===== src/rtl/mem_stage_lsu_pkg.sv =====
// Shared definitions for the MEM-stage load/store unit: access encodings,
// FSM states and the alignment/legality check.
package mem_pkg;

  localparam logic [2:0] F3_B  = 3'b000;
  localparam logic [2:0] F3_H  = 3'b001;
  localparam logic [2:0] F3_W  = 3'b010;
  localparam logic [2:0] F3_BU = 3'b100;
  localparam logic [2:0] F3_HU = 3'b101;

  typedef enum logic [1:0] {
    IDLE,
    REQ,
    RESP
  } lsu_state_t;

  // 1 when the access size is supported and the address is naturally aligned
  function automatic logic access_ok(input logic [2:0] funct3, input logic [1:0] a);
    case (funct3)
      F3_B, F3_BU: access_ok = 1'b1;
      F3_H, F3_HU: access_ok = ~a[0];
      F3_W:        access_ok = (a == 2'b00);
      default:     access_ok = 1'b0;
    endcase
  endfunction

endpackage


===== src/rtl/mem_stage_lsu_align.sv =====
// Combinational data formatting: store byte-lane replication and strobes,
// load byte/halfword extraction with sign or zero extension.
module lsu_align
  import mem_pkg::*;
(
  input  logic [2:0]  funct3,
  input  logic [1:0]  offset,
  input  logic [31:0] store_data,
  input  logic [31:0] rdata,
  output logic [3:0]  wstrb,
  output logic [31:0] wdata,
  output logic [31:0] load_data
);

  logic [7:0]  rbyte;
  logic [15:0] rhalf;

  always_comb begin
    wstrb     = '0;
    wdata     = store_data;
    load_data = '0;
    rbyte     = '0;
    rhalf     = '0;

    // Store size comes from funct3[1:0]; the sign bit has no meaning for stores
    case (funct3[1:0])
      2'b00: begin
        wstrb = 4'b0001 << offset;
        wdata = {4{store_data[7:0]}};
      end
      2'b01: begin
        wstrb = offset[1] ? 4'b1100 : 4'b0011;
        wdata = {2{store_data[15:0]}};
      end
      default: wstrb = 4'b1111;
    endcase

    case (offset)
      2'd0:    rbyte = rdata[7:0];
      2'd1:    rbyte = rdata[15:8];
      2'd2:    rbyte = rdata[23:16];
      default: rbyte = rdata[31:24];
    endcase
    rhalf = offset[1] ? rdata[31:16] : rdata[15:0];

    case (funct3)
      F3_B:    load_data = {{24{rbyte[7]}}, rbyte};
      F3_BU:   load_data = {24'd0, rbyte};
      F3_H:    load_data = {{16{rhalf[15]}}, rhalf};
      F3_HU:   load_data = {16'd0, rhalf};
      F3_W:    load_data = rdata;
      default: load_data = '0;
    endcase
  end

endmodule


===== src/rtl/mem_stage_lsu.sv =====
// MEM pipeline stage: issues one data-memory transaction per load/store,
// stalls until the response, and registers the MEM/WB pipeline outputs.
module mem_stage_lsu
  import mem_pkg::*;
#(
  parameter int XLEN = 32
) (
  input  logic            clk,
  input  logic            reset,
  input  logic [XLEN-1:0] ALUResultM,
  input  logic [XLEN-1:0] WriteDataM,
  input  logic [4:0]      RdM,
  input  logic [XLEN-1:0] PCPlus4M,
  input  logic [2:0]      Funct3M,
  input  logic            MemReadM,
  input  logic            MemWriteM,
  input  logic            RegWriteM,
  output logic            StallM,
  output logic            dmem_req_valid,
  input  logic            dmem_req_ready,
  output logic            dmem_we,
  output logic [XLEN-1:0] dmem_addr,
  output logic [XLEN-1:0] dmem_wdata,
  output logic [3:0]      dmem_wstrb,
  input  logic            dmem_rsp_valid,
  input  logic [XLEN-1:0] dmem_rdata,
  output logic [XLEN-1:0] ALUResultW,
  output logic [XLEN-1:0] ReadDataW,
  output logic [XLEN-1:0] PCPlus4W,
  output logic [4:0]      RdW,
  output logic            RegWriteW,
  output logic            MisalignW
);

  lsu_state_t state_q, state_d;

  logic        is_mem;
  logic        legal;
  logic        issue;
  logic        misalign;
  logic        stall;
  logic [3:0]  fmt_wstrb;
  logic [31:0] fmt_wdata;
  logic [31:0] load_data;

  assign is_mem   = MemReadM | MemWriteM;
  assign legal    = access_ok(Funct3M, ALUResultM[1:0]);
  assign issue    = (state_q == IDLE) && is_mem && legal;
  assign misalign = (state_q == IDLE) && is_mem && !legal;

  lsu_align u_align (
    .funct3     (Funct3M),
    .offset     (ALUResultM[1:0]),
    .store_data (WriteDataM),
    .rdata      (dmem_rdata),
    .wstrb      (fmt_wstrb),
    .wdata      (fmt_wdata),
    .load_data  (load_data)
  );

  always_ff @(posedge clk or posedge reset) begin
    if (reset) state_q <= IDLE;
    else       state_q <= state_d;
  end

  always_comb begin
    state_d = state_q;
    stall   = 1'b0;
    case (state_q)
      IDLE: begin
        if (is_mem && legal) begin
          stall   = 1'b1;
          state_d = REQ;
        end
      end
      REQ: begin
        stall = 1'b1;
        if (dmem_req_ready) state_d = RESP;
      end
      RESP: begin
        if (dmem_rsp_valid) state_d = IDLE;
        else                stall   = 1'b1;
      end
      default: state_d = IDLE;
    endcase
  end

  // Stall is combinational from the held M inputs, so mask it during reset
  assign StallM         = stall & ~reset;
  assign dmem_req_valid = (state_q == REQ);

  always_ff @(posedge clk or posedge reset) begin
    if (reset) begin
      dmem_addr  <= '0;
      dmem_we    <= 1'b0;
      dmem_wdata <= '0;
      dmem_wstrb <= '0;
    end else if (issue) begin
      dmem_addr  <= {ALUResultM[XLEN-1:2], 2'b00};
      dmem_we    <= MemWriteM;
      dmem_wdata <= MemWriteM ? fmt_wdata : '0;
      dmem_wstrb <= MemWriteM ? fmt_wstrb : '0;
    end
  end

  // MEM/WB register; M inputs are held while stalled, so the aligner sees
  // the in-flight instruction's size and offset in the response cycle.
  always_ff @(posedge clk or posedge reset) begin
    if (reset) begin
      ALUResultW <= '0;
      ReadDataW  <= '0;
      PCPlus4W   <= '0;
      RdW        <= '0;
      RegWriteW  <= 1'b0;
      MisalignW  <= 1'b0;
    end else if (stall) begin
      RdW        <= '0;
      RegWriteW  <= 1'b0;
      MisalignW  <= 1'b0;
    end else begin
      ALUResultW <= ALUResultM;
      PCPlus4W   <= PCPlus4M;
      RdW        <= RdM;
      RegWriteW  <= RegWriteM & ~misalign;
      MisalignW  <= misalign;
      ReadDataW  <= (state_q == RESP && !dmem_we) ? load_data : '0;
    end
  end

endmodule


===== config.mk =====
export PLATFORM = asap7
export DESIGN_NAME = mem_stage_lsu
export DESIGN_NICKNAME = d
export VERILOG_FILES = /design/src/rtl/mem_stage_lsu_pkg.sv /design/src/rtl/mem_stage_lsu_align.sv /design/src/rtl/mem_stage_lsu.sv
export SDC_FILE = /design/constraint.sdc
export NUM_CORES = 1
export LEC_CHECK = 0
export ABC_AREA = 1
export BUFFER_PORTS_ARGS = -buffer_cell BUFx2_ASAP7_75t_R
export CORE_ASPECT_RATIO = 2
export CORE_MARGIN = 1
export CORE_UTILIZATION = 35
export CORNER = TC
export DETAILED_ROUTE_END_ITERATION = 10
export PLACE_DENSITY = 0.65
export SYNTH_ARGS = -nofsm -noshare
export SYNTH_HDL_FRONTEND = slang
export SYNTH_SLANG_ARGS = --single-unit

===== constraint.sdc =====
# times in ps, capacitances in fF
create_clock -name clk -period 606 [get_ports clk]
set_input_delay 60.6 -clock clk [delete_from_list [all_inputs] [get_ports clk]]
set_output_delay 60.6 -clock clk [all_outputs]
set_load 0.5 [all_outputs]

# == Word level (Yosys, flattened, before mapping) ==
# Cells that the tools add are included.
# word_totals
regBits,172
out_inout_bits,174
elab_cells,64
# op_classes
n_eq_ne,12
shifts,1
n_mux,20
bitwise,6
reduce_logical,14
# ops
cell,count
32-bit one-hot mux with 5 select lines,1
32-bit 2-to-1 mux,2
32-bit one-hot mux with 2 select lines,1
8-bit one-hot mux with 3 select lines,1
16-bit 2-to-1 mux,1
4-bit 2-to-1 mux,2
4-bit one-hot mux with 2 select lines,1
2-bit by 1-bit == test with 1-bit output (second input constant),3
3-bit == test (second input constant),2
2-bit zero test,3
2-bit 2-to-1 mux,3
1-bit one-hot mux with 3 select lines,2
2-bit one-hot mux with 3 select lines,1
1-bit logical AND,5
5-bit 2-to-1 mux,1
2-bit == test (second input constant),2
1-bit 2-to-1 mux,4
2-bit by 1-bit inequality test with 1-bit output (second input constant),2
2-bit OR reduction,2
1-bit by 2-bit left shift with 4-bit output (first input constant),1
3-bit by 1-bit == test with 1-bit output (second input constant),1
3-bit by 2-bit == test with 1-bit output (second input constant),1
3-bit zero test,1
1-bit NOT,3
other kinds (5),7

# == Logic depth before layout (Yosys ltp) ==
# Gate-level depths: netlist (run 1).
# logic_depth
word_depth,8
mapped_depth,9

# == Modules after synthesis ==
# Synthesis (run 1) repeated with hierarchy kept, for this count alone.
# unflattened
cells_unflattened,1185
hier_area_um2,163.777
# by_module_without_submodules
mod,n_inst,cells_per_inst,area_per_inst_um2,seq_area_each_um2
mem_stage_lsu,1,918,136.615,65.202
lsu_align,1,267,27.163,0.000

# == Worst setup path after synthesis (run 1) ==
# No wires, ideal clock.
# synth_timing
path_kind,reg2out
from,reg state_q[1]
to,out StallM
arrival_time_ps,223.5
setup_slack_ps,321.9
path_stages_with_launch,7
path_cell_list,DFFASRHQNx1 NAND2x1 NAND2x1 BUFx2 AOI21x1 BUFx2 NOR2x1
# synth_between
elab_chain_cells,3
word_cells_on_any_way,5
# synth_rtl
item,line,text
"start, declared",mem_stage_lsu.sv:35,"lsu_state_t state_q, state_d;"
"start signal, assigned",mem_stage_lsu.sv:63,else state_q <= state_d;
"2-bit == test, or another cell as far along",mem_stage_lsu.sv:69,case (state_q)
1-bit one-hot mux with 3 select lines *,mem_stage_lsu.sv:69,
1-bit bitwise AND *,mem_stage_lsu.sv:89,assign StallM = stall & ~reset;
"end, declared",mem_stage_lsu.sv:18,"output logic StallM,"
# Mark *: on every way between the ends. The rest lies on a longest branch, timed or not.

# == Worst setup path after layout (run 1) ==
# Same ends and word-level chain as after synthesis.

==> results of run 1 <==
cells by family (layout without fill, tap and decap cells):
| family | after synthesis | after routing |
|---|---|---|
| flip-flops | 172 | 172 |
| AO/OA/AOI/OAI | 264 | 264 |
| other | 2 | 174 |
| AND/OR/NAND/NOR | 343 | 343 |
| buffers and inverters | 292 | 642 |
layer usage:
metal	wire [um]	GRT usage, %	share of wire, %	up-vias
M4	343	3.36	9.4	125
M6	0	0	0	0
M2	1310	18.1	36	5887
M7	0	0	0	-
M1	-	-	-	4085
M3	1840	18.1	50	605
M5	146	2.93	4.0	0
tightest hold or removal path, cell delays in order:
cell	delay, ps
BUFx2	17
AOI221x1	13
OAI21x1	9
metrics by stage:
step / instance area (um^2) / total power [mW] / setup WS [ps] / hold slack, ps / cells
floorplan: 156 / 1.10 / 76.5 / 54.8 / 1245
global placement: 179 / 1.30 / 160 / 56.3 / 1717
detailed placement: 180 / 1.31 / 153 / 56.7 / 1719
CTS: 191 / 1.70 / 190 / 0.0132 / 1809
global route: 191 / 1.76 / 180 / 1.75 / 1809
finish: 191 / 1.69 / 200 / 4.92 / 1809
worst min-delay path by stage:
stage / startpoint / to / slack [ps]
5_1_grt: WriteDataM[8] / dmem_wdata[24] / 2
3_5_place_dp: dmem_addr[11] / dmem_addr[11] / 57
6_report: WriteDataM[8] / dmem_wdata[24] / 5
4_1_cts: ALUResultM[18] / ALUResultW[18] / 0.01
2_1_floorplan: dmem_addr[10] / dmem_addr[10] / 55
3_3_place_gp: dmem_addr[4] / dmem_addr[4] / 56
report_power, final:
group          internal (mW)  total (mW)  switching (mW)
clock                  0.234       0.386           0.152
sequential             0.500       0.556          0.0559
combinational          0.292       0.743           0.451
total                   1.03        1.69           0.659
cells in the final DEF, fill, tap and decap left out:
master	synthesis	layout
AND3x1	9	9
AOI21x1	13	13
TIEHIx1	1	172
INVx3	0	2
INVx5	1	4
AO22x1	1	1
INVx2	2	2
INVx1	225	224
OA22x2	7	7
DFFASRHQNx1	172	172
BUFx6f	7	5
NOR2x2	1	1
AO21x1	5	5
BUFx3	12	2
NAND2x2	71	71
INVx6	0	1
OAI21x1	223	223
NOR3x2	1	1
OR3x1	4	4
INVx4	0	3
NOR3x1	3	3
TIELOx1	1	2
OA21x2	8	8
CKINVDCx5p33	0	1
AOI221x1	7	7
AND2x2	12	12
BUFx16f	0	16
AND4x1	1	1
NAND3x1	1	1
BUFx2	32	372
NAND2x1	223	223
BUFx10	0	8
BUFx8	0	2
NOR2x1	17	17
final cells by class:
| class | count | share of cell area (%) |
|---|---|---|
| tap | 214 | 3.26 |
| clock inverter | 9 | 0.556 |
| clock buffer | 23 | 3.40 |
| inverter | 228 | 5.28 |
| multi-input combinational | 607 | 34.5 |
| sequential | 172 | 34.1 |
| tie | 174 | 3.98 |
| timing repair buffer | 382 | 15.0 |
state kept, by name, indices dropped and copies added (netlist names):
register	count
dmem_we	1
ReadDataW	32
dmem_wdata	32
PCPlus4W	32
MisalignW	1
state_q	2
ALUResultW	32
dmem_addr	30
RdW	5
RegWriteW	1
dmem_wstrb	4
timing repair:
item / CTS / global route
hold buffers: 58 / 0
setup buffers: 0 / 0
endpoints found under the hold margin: 65 / 0
==> metrics.csv, run 1 <==
metric;value;unit
yosys-top-cells-area;DFFASRHQNx1, OAI21x1, NAND2x1, NAND2x2, INVx1;
regArea;65.2;um^2
ff2ff_path_depth;8;
synth-seq-cells;172;
numPortBuffers;314;
path_max_fanout;12;
finalCritPeriodShare;67.0;%
slowest_stage;DFFASRHQNx1;
n_antenna_cell;0;
wl_per_cell;2.01;um
hold_path_depth;3;
rsz0062_at_grt;no;
post_drt_via_cell_ratio;5.92;
arrival;345;ps
synth_adder_area_share;0;%
cp_num_buf_inv;3;
synth_most_common_cell;INVx1;
drt_wl_total;3.64;mm
ctsLongestPathBuffers;2;
htree_levels;4;
critPathMostFrequentCell;INVx1;
slew_viol_final;0;
grt_max_degree;99;
crit_end;StallM;
cts_resized;0;
cts_tree;done;
path_delay_family;compound AO/OA/AOI/OAI gates;
fill_cells;2200;
drc;0;
slew-limit-headroom;17.4;%
layout.core_utilization;45.6;%
startpoint_type;flop;
die_w;16.6;um
crit_start;state_q[1];
fin_setup_tns;0;ps
setup_viol;0;
hp-class;input pin to flop;
critPathRequiredTime;545;ps
place_congestion;0.578;
path_cells;NAND2x1 -> INVx1 -> OAI21x1 -> INVx1 -> AOI21x1 -> NOR2x1 -> BUFx2;
ys.flop_type;DFFASRHQNx1;
min_period;406;ps
skew;5.40;ps
slowest_delay;72;ps
yosys.area.top_type;DFFASRHQNx1;
synthTopCellsByCount;INVx1, NAND2x1, OAI21x1, DFFASRHQNx1, NAND2x2;
worst_slew_pin_slew;264;ps
synth_top_area_share;43.9;%
grt_pass1_vias;10500;
synth-xor-area-share;0;%
die_area;516;um^2
dp_hpwl;2.75;mm
worstSetupPathType;flop to primary output;
grt_overflow;0;
max_freq;2.46;GHz
first_pass_iters;3;
timing.rr.end;PCPlus4W[26];
yosys_warnings;1;
r2r_start;state_q[1];
drtIter0Drc;108;
syn_inst;1073;
path_clk_slew;15;ps
drive_above_1_share;32.5;%
areaGrowthSynthToFinish;28.9;%
initial_core_util;35.4;%
grt_usage;8.70;%
fp.dieH;31.1;um
grt_pass1_wl;5.68;mm
multiInputGateArea;66.1;um^2
power.leakage;130;nW
io_pins;317;
cts_root_buffer;BUFx8;
cp.depth;7;
worst_setup_path_end_kind;primary output;
drv_cap;0;
synth_seq_area_share;43.9;%
ant_nets;0;
clock-sinks;172;
ys_types;31;
syn_area;148;um^2
synth.avg_cell_area;0.138;um^2
core_area;420;um^2
cts_buffers;17;
synth-compound-area-share;21.1;%
clk_latency;79;ps
rows;107;
nNetsFinal;1725;
outcome;finished, final reports clean;
synth-async-reset-ratio;100;%
synth_comb_area_leader;simple AND/OR/NAND/NOR gates;
vdd_ir_drop_max;3.11;mV
synth_simple_gate_area_share;23.4;%
rrSetupSlack;254;ps
final-hold-violation-count;0;
vias;10700;
power_per_cell_area;8800;nW/um^2
Note: power is estimated with default switching activity, not from simulation.
==> run 2: changes to the inputs <==
Settings changed: ABC_AREA 1 to 0, PLACE_DENSITY 0.65 to 0.67.
Clock period 606 ps to 383 ps, I/O delays scaled along.
==> metrics.csv, run 2 <==
metric;value;unit;change
dpl.cell_count;1491;;-13%
ant_nets;0;;unchanged
place_congestion;0.575;;-0.48%
core_area;344;um^2;-18%
areaGrowthSynthToFinish;44.3;%;
ctsLongestPathBuffers;2;;unchanged
slowest_stage;DFFASRHQNx1;;
startpoint_type;flop;;
critPathRequiredTime;345;ps;-201 ps
fp.dieH;28.4;um;-8.9%
syn_area;122;um^2;-18%
synth-seq-cells;172;;unchanged
grt_usage;9.81;%;+1.1 points
path_delay_family;simple AND/OR/NAND/NOR gates;;
synth_most_common_cell;INVx1;;
worstSetupPathType;flop to primary output;;
clk_latency;79;ps;about the same
slew_viol_final;0;;unchanged
path_clk_slew;15;ps;about the same
numPortBuffers;314;;unchanged
grt_overflow;0;;unchanged
htree_levels;4;;unchanged
syn_inst;848;;-21%
instances_no_fill;1680;;-7.1%
synthTopCellsByCount;INVx1, DFFASRHQNx1, OR2x2, OA21x2, AO21x1;;
initial_core_util;35.4;%;about the same
drive_above_1_share;53.7;%;+21 points
wl_per_cell;2.08;um;+3.4%
skew;5.63;ps;+0.232 ps
path_cells;BUFx3 -> NAND2x1 -> AOI211x1 -> OR3x1 -> BUFx10 -> AND2x4 -> BUFx2;;
wl_m2;1.21;mm;-7.8%
drv_cap;0;;unchanged
clock-sinks;172;;unchanged
cp_num_buf_inv;3;;unchanged
arrival;328;ps;-17 ps
post_drt_via_cell_ratio;6.05;;+2.3%
setup_viol;0;;unchanged
grt_pass1_vias;9598;;-8.2%
rsz0062_at_grt;no;;
layout.core_utilization;51.1;%;+5.5 points
power.leakage;126;nW;-3.4%
max_freq;2.73;GHz;
dp_hpwl;2.59;mm;-5.8%
final_common_cell;BUFx2;;
first_pass_iters;3;;unchanged
slowest_delay;62;ps;-10 ps
grt_pass1_wl;5.26;mm;-7.4%
fin_setup_tns;0;ps;unchanged
regArea;65.2;um^2;unchanged
die_area;431;um^2;-16%
finalCritPeriodShare;95.7;%;
yosys-top-cells-area;DFFASRHQNx1, OA21x2, OR2x2, INVx1, AO21x1;;
synth.avg_cell_area;0.143;um^2;+3.7%
io_pins;317;;unchanged
final-hold-violation-count;0;;unchanged
outcome;finished, final reports clean;;
final_cell_mix;BUFx2, INVx1, DFFASRHQNx1, TIEHIx1, OR2x2;;
synth_seq_area_share;53.6;%;+9.7 points
drt_wl_total;3.50;mm;-3.9%
hp-class;input pin to flop;;
dpl_cell_area;155;um^2;-14%
n_antenna_cell;0;;unchanged
slew-limit-headroom;46.5;%;+29 points
cts_tree;done;;
synth_top_area_share;53.6;%;+9.7 points
grt_max_degree;74;;-25%
rows;97;;-9.3%
synth-async-reset-ratio;100;%;unchanged
path_max_fanout;50;;+38
wl_m4;369;um;+7.6%
wl_m3;1.76;mm;-4.4%
min_period;367;ps;
fill_cells;1740;;-21%
nNetsFinal;1616;;-6.3%
vias;10200;;-5.0%
power_per_cell_area;15000;nW/um^2;+71%
vdd_ir_drop_max;4.46;mV;+44%
yosys_warnings;1;;unchanged
cts_buffers;17;;unchanged
ys.flop_type;DFFASRHQNx1;;
fin_area;176;um^2;-8.3%
worst_slew_pin_slew;171;ps;-93.1 ps
drc;0;;unchanged
cts_root_buffer;BUFx8;;
die_w;15.2;um;-8.3%
power.total;2.64;mW;+56%
drtIter0Drc;169;;+56%
yosys.area.top_type;DFFASRHQNx1;;
worst_setup_path_end_kind;primary output;;
ys_types;26;;-16%
multiInputGateArea;44.1;um^2;-33%
## run 2: timing repair
item | in CTS | in global routing
gates cloned | 0 | 0
setup endpoints to repair | 1 | 1
pin swaps | 1 | 2
setup buffers | 1 | 3
gates resized for setup | 1 | 2
hold buffers | 152 | 1
hold endpoints to repair | 187 | 1
## run 2: path summary, 6_finish.rpt
kind | end | slack [ps] | cells after the start | from
max | StallM | 16 | 7 | state_q[0]
max reg2reg | PCPlus4W[10] | 73 | 7 | state_q[1]
max in group asynchronous | ReadDataW[15] | 247 | 5 | reset
min | ReadDataW[20] | 3 | 3 | dmem_rdata[20]
min in group asynchronous | dmem_addr[23] | 9 | 4 | reset
min reg2reg | ReadDataW[15] | 62 | 1 | ReadDataW[15]
## run 2: cell type report
type	count	area share, %
flip-flops and latches	172	37.1
multi-input cells	437	25.1
repair buffers	487	20.7
inverters	184	4.62
tie cells	174	4.34
well taps	194	3.22
clock buffers	17	3.02
clock inverters	15	1.85
## run 2: logic make-up (layout without fill, tap and decap cells)
| logic type | Yosys count | after routing | synth area share, % |
|---|---|---|---|
| AOI/OAI and AO/OA | 262 | 262 | 23.6 |
| buffers and inverters | 237 | 703 | 10.1 |
| DFF | 172 | 172 | 53.6 |
| other | 2 | 174 | 0.0719 |
| and+or+nand+nor | 175 | 175 | 12.6 |
## run 2: report_power, final
part           total (mW)  switching [mW]  internal, mW
clock network       0.606           0.277         0.328
registers           0.885          0.0678         0.817
logic                1.15           0.521         0.626
total                2.64           0.866          1.77
## run 2: layer usage
layer / vias up / GRT usage (%) / share of wire, %
M6: 0 / 0 / 0
M2: 5480 / 20.6 / 35
M5: 0 / 3.38 / 4.5
M4: 146 / 3.27 / 11
M7: - / 0 / 0
M3: 769 / 20.7 / 50
M1: 3776 / - / -
## run 2: worst register-to-register path, stage delays in order, from the launching register on
cell	delay, ps
DFFASRHQNx1	75
INVx1	21
AND3x1	33
OR3x1	24
BUFx3	21
BUFx6f	24
OR2x2	70
OA21x2	21
## run 2: per-stage QoR
stage,setup WS (ps),hold WS [ps]
2_1_floorplan,86.9,34.7
3_3_place_gp,85.0,55.6
3_5_place_dp,79.8,55.4
4_1_cts,1.78,0.189
5_1_grt,2.78,0.457
6_report,16.3,2.88
==> run 3: changes to the inputs <==
Settings changed: CORE_MARGIN 1 to 0.75.
==> metrics.csv, run 3 (same netlist as run 2, synthesis figures left out) <==
metric;value;unit;change
skew;5.41;ps;-0.220 ps
setup_viol;0;;unchanged
dpl.cell_count;1488;;-0.20%
slew_viol_final;0;;unchanged
die_w;14.7;um;-3.3%
outcome;finished, final reports clean;;
slowest_delay;75;ps;+13 ps
min_period;371;ps;+4.29 ps
fp.dieH;27.9;um;-1.8%
wl_per_cell;1.98;um;-5.1%
rows;97;;unchanged
rsz0062_at_grt;no;;
path_cells;NAND2x1 -> INVx1 -> OR3x1 -> BUFx10 -> AND2x2 -> BUFx2;;
worst_setup_path_end_kind;primary output;;
instances_no_fill;1675;;-0.30%
rrSetupSlack;33;ps;-40 ps
initial_core_util;35.3;%;-0.15 points
place_congestion;0.593;;+3.0%
core_area;345;um^2;+0.41%
final-hold-violation-count;0;;unchanged
htree_levels;4;;unchanged
hp-class;input pin to flop;;
drc;0;;unchanged
swShare;31.8;%;-1.0 points
path_clk_slew;15;ps;about the same
startpoint_type;flop;;
power_per_cell_area;15000;nW/um^2;-0.12%
numPortBuffers;314;;unchanged
drv_cap;0;;unchanged
clock-sinks;172;;unchanged
grt_pass1_wl;5.05;mm;-4.0%
vdd_ir_drop_max;3.70;mV;-17%
dp_hpwl;2.43;mm;-6.2%
final_common_cell;BUFx2;;
final_cell_mix;BUFx2, INVx1, DFFASRHQNx1, TIEHIx1, OR2x2;;
cts_buffers;17;;unchanged
arrival;333;ps;+4 ps
areaGrowthSynthToFinish;43.2;%;
power.leakage;125;nW;-0.77%
drive_above_1_share;53.5;%;-0.16 points
post_drt_via_cell_ratio;6.00;;-0.83%
ant_nets;0;;unchanged
slowest_stage;DFFASRHQNx1;;
seqPwrFrac;33.9;%;+0.4 points
path_max_fanout;26;;-48%
worst_slew_pin_slew;219;ps;+47.6 ps
clkPwrFrac;22.4;%;-0.6 points
fill_cells;1745;;+0.29%
switching_power;831;uW;-4.0%
grt_pass1_vias;9724;;+1.3%
fin_setup_tns;0;ps;unchanged
vias;10100;;-1.1%
grt_overflow;0;;unchanged
drt_wl_total;3.31;mm;-5.3%
die_area;409;um^2;-5.0%
slew-limit-headroom;31.6;%;-15 points
cts_tree;done;;
worstSetupPathType;flop to primary output;;
finalCritPeriodShare;96.9;%;+1.1 points
clk_latency;79;ps;about the same
cts_root_buffer;BUFx8;;
combPwrFrac;43.7;%;+0.2 points
critPathRequiredTime;345;ps;about the same
first_pass_iters;4;;+1
nNetsFinal;1611;;-0.31%
grt_usage;9.90;%;+0.091 points
n_antenna_cell;0;;unchanged
internal-power;1.78;mW;+0.68%
io_pins;317;;unchanged
ctsLongestPathBuffers;2;;unchanged
drtIter0Drc;190;;+12%
max_freq;2.70;GHz;-1.2%
grt_max_degree;90;;+22%
run 3: cell count changes in the layout (fill, tap and decap cells not counted), moves of 2 or more:
cell,before,now
BUFx2,467,465
BUFx3,13,10
BUFx6f,6,4
BUFx8,1,4
CKINVDCx10,2,0
CKINVDCx8,3,0
INVx3,0,3
INVx5,4,1
run 3: final cells by class:
cell class | instances | area [um^2] | area share [%]
Clock inverter | 12 | 1.88 | 1.08
Tie cell | 174 | 7.61 | 4.37
Timing Repair Buffer | 482 | 35.9 | 20.6
Inverter | 184 | 8.11 | 4.65
Sequential cell | 172 | 65.2 | 37.4
Multi-Input combinational cell | 437 | 44.1 | 25.3
Tap cell | 194 | 5.66 | 3.25
Clock buffer | 20 | 5.83 | 3.35
run 3: power by group through the flow:
stage	Sequential [mW]	Clock (mW)	Combinational (mW)
after floorplan	0.889	0	0.760
after detailed placement	0.897	0	1.11
final	0.885	0.586	1.14
after global placement	0.894	0	1.10
after global routing	0.896	0.611	1.21
after CTS	0.886	0.594	1.14
run 3: worst paths after layout:
kind / start / cells past startpoint / endpoint
worst max-delay path: state_q[1] / 6 / StallM
worst min-delay path: dmem_rdata[2] / 3 / ReadDataW[2]
worst max register to register: state_q[0] / 7 / dmem_wstrb[3]
worst min register to register: ReadDataW[15] / 1 / ReadDataW[15]
max in group asynchronous: reset / 4 / dmem_addr[16]
min in group asynchronous: reset / 3 / dmem_addr[9]
run 3: metrics by stage:
step	setup slack (ps)	hold WS, ps	cell area [um^2]	power (mW)	utilization, %
floorplan	86.9	34.7	129	1.65	-
global placement	59.5	54.7	155	1.99	44.9
detailed placement	55.3	55.6	155	2.01	44.9
CTS	0.834	0.0988	174	2.62	50.4
global route	0.669	0.534	174	2.72	50.5
finish	12.1	4.06	174	2.61	50.5
run 3: worst max-delay path: cells and delay by family, from the launching register on:
family	cells	cell delay, ps
buffers and inverters	3	78
flip-flops	1	75
AND/OR/NAND/NOR	3	98
run 3: routing by layer:
metal / track usage, % / wire (um) / vias to the layer above
M6: 0 / 0 / 0
M5: 3.30 / 141 / 0
M2: 21.2 / 1140 / 5419
M3: 21.0 / 1680 / 723
M7: 0 / 0 / -
M1: - / - / 3766
M4: 2.88 / 347 / 149
run 3: timing repair:
item,in CTS,in global routing
gates resized for setup,2,0
pin swaps,0,1
setup buffers,1,2
setup endpoints to repair,1,1
gates cloned,0,1
hold buffers,150,1
hold endpoints to repair,221,1
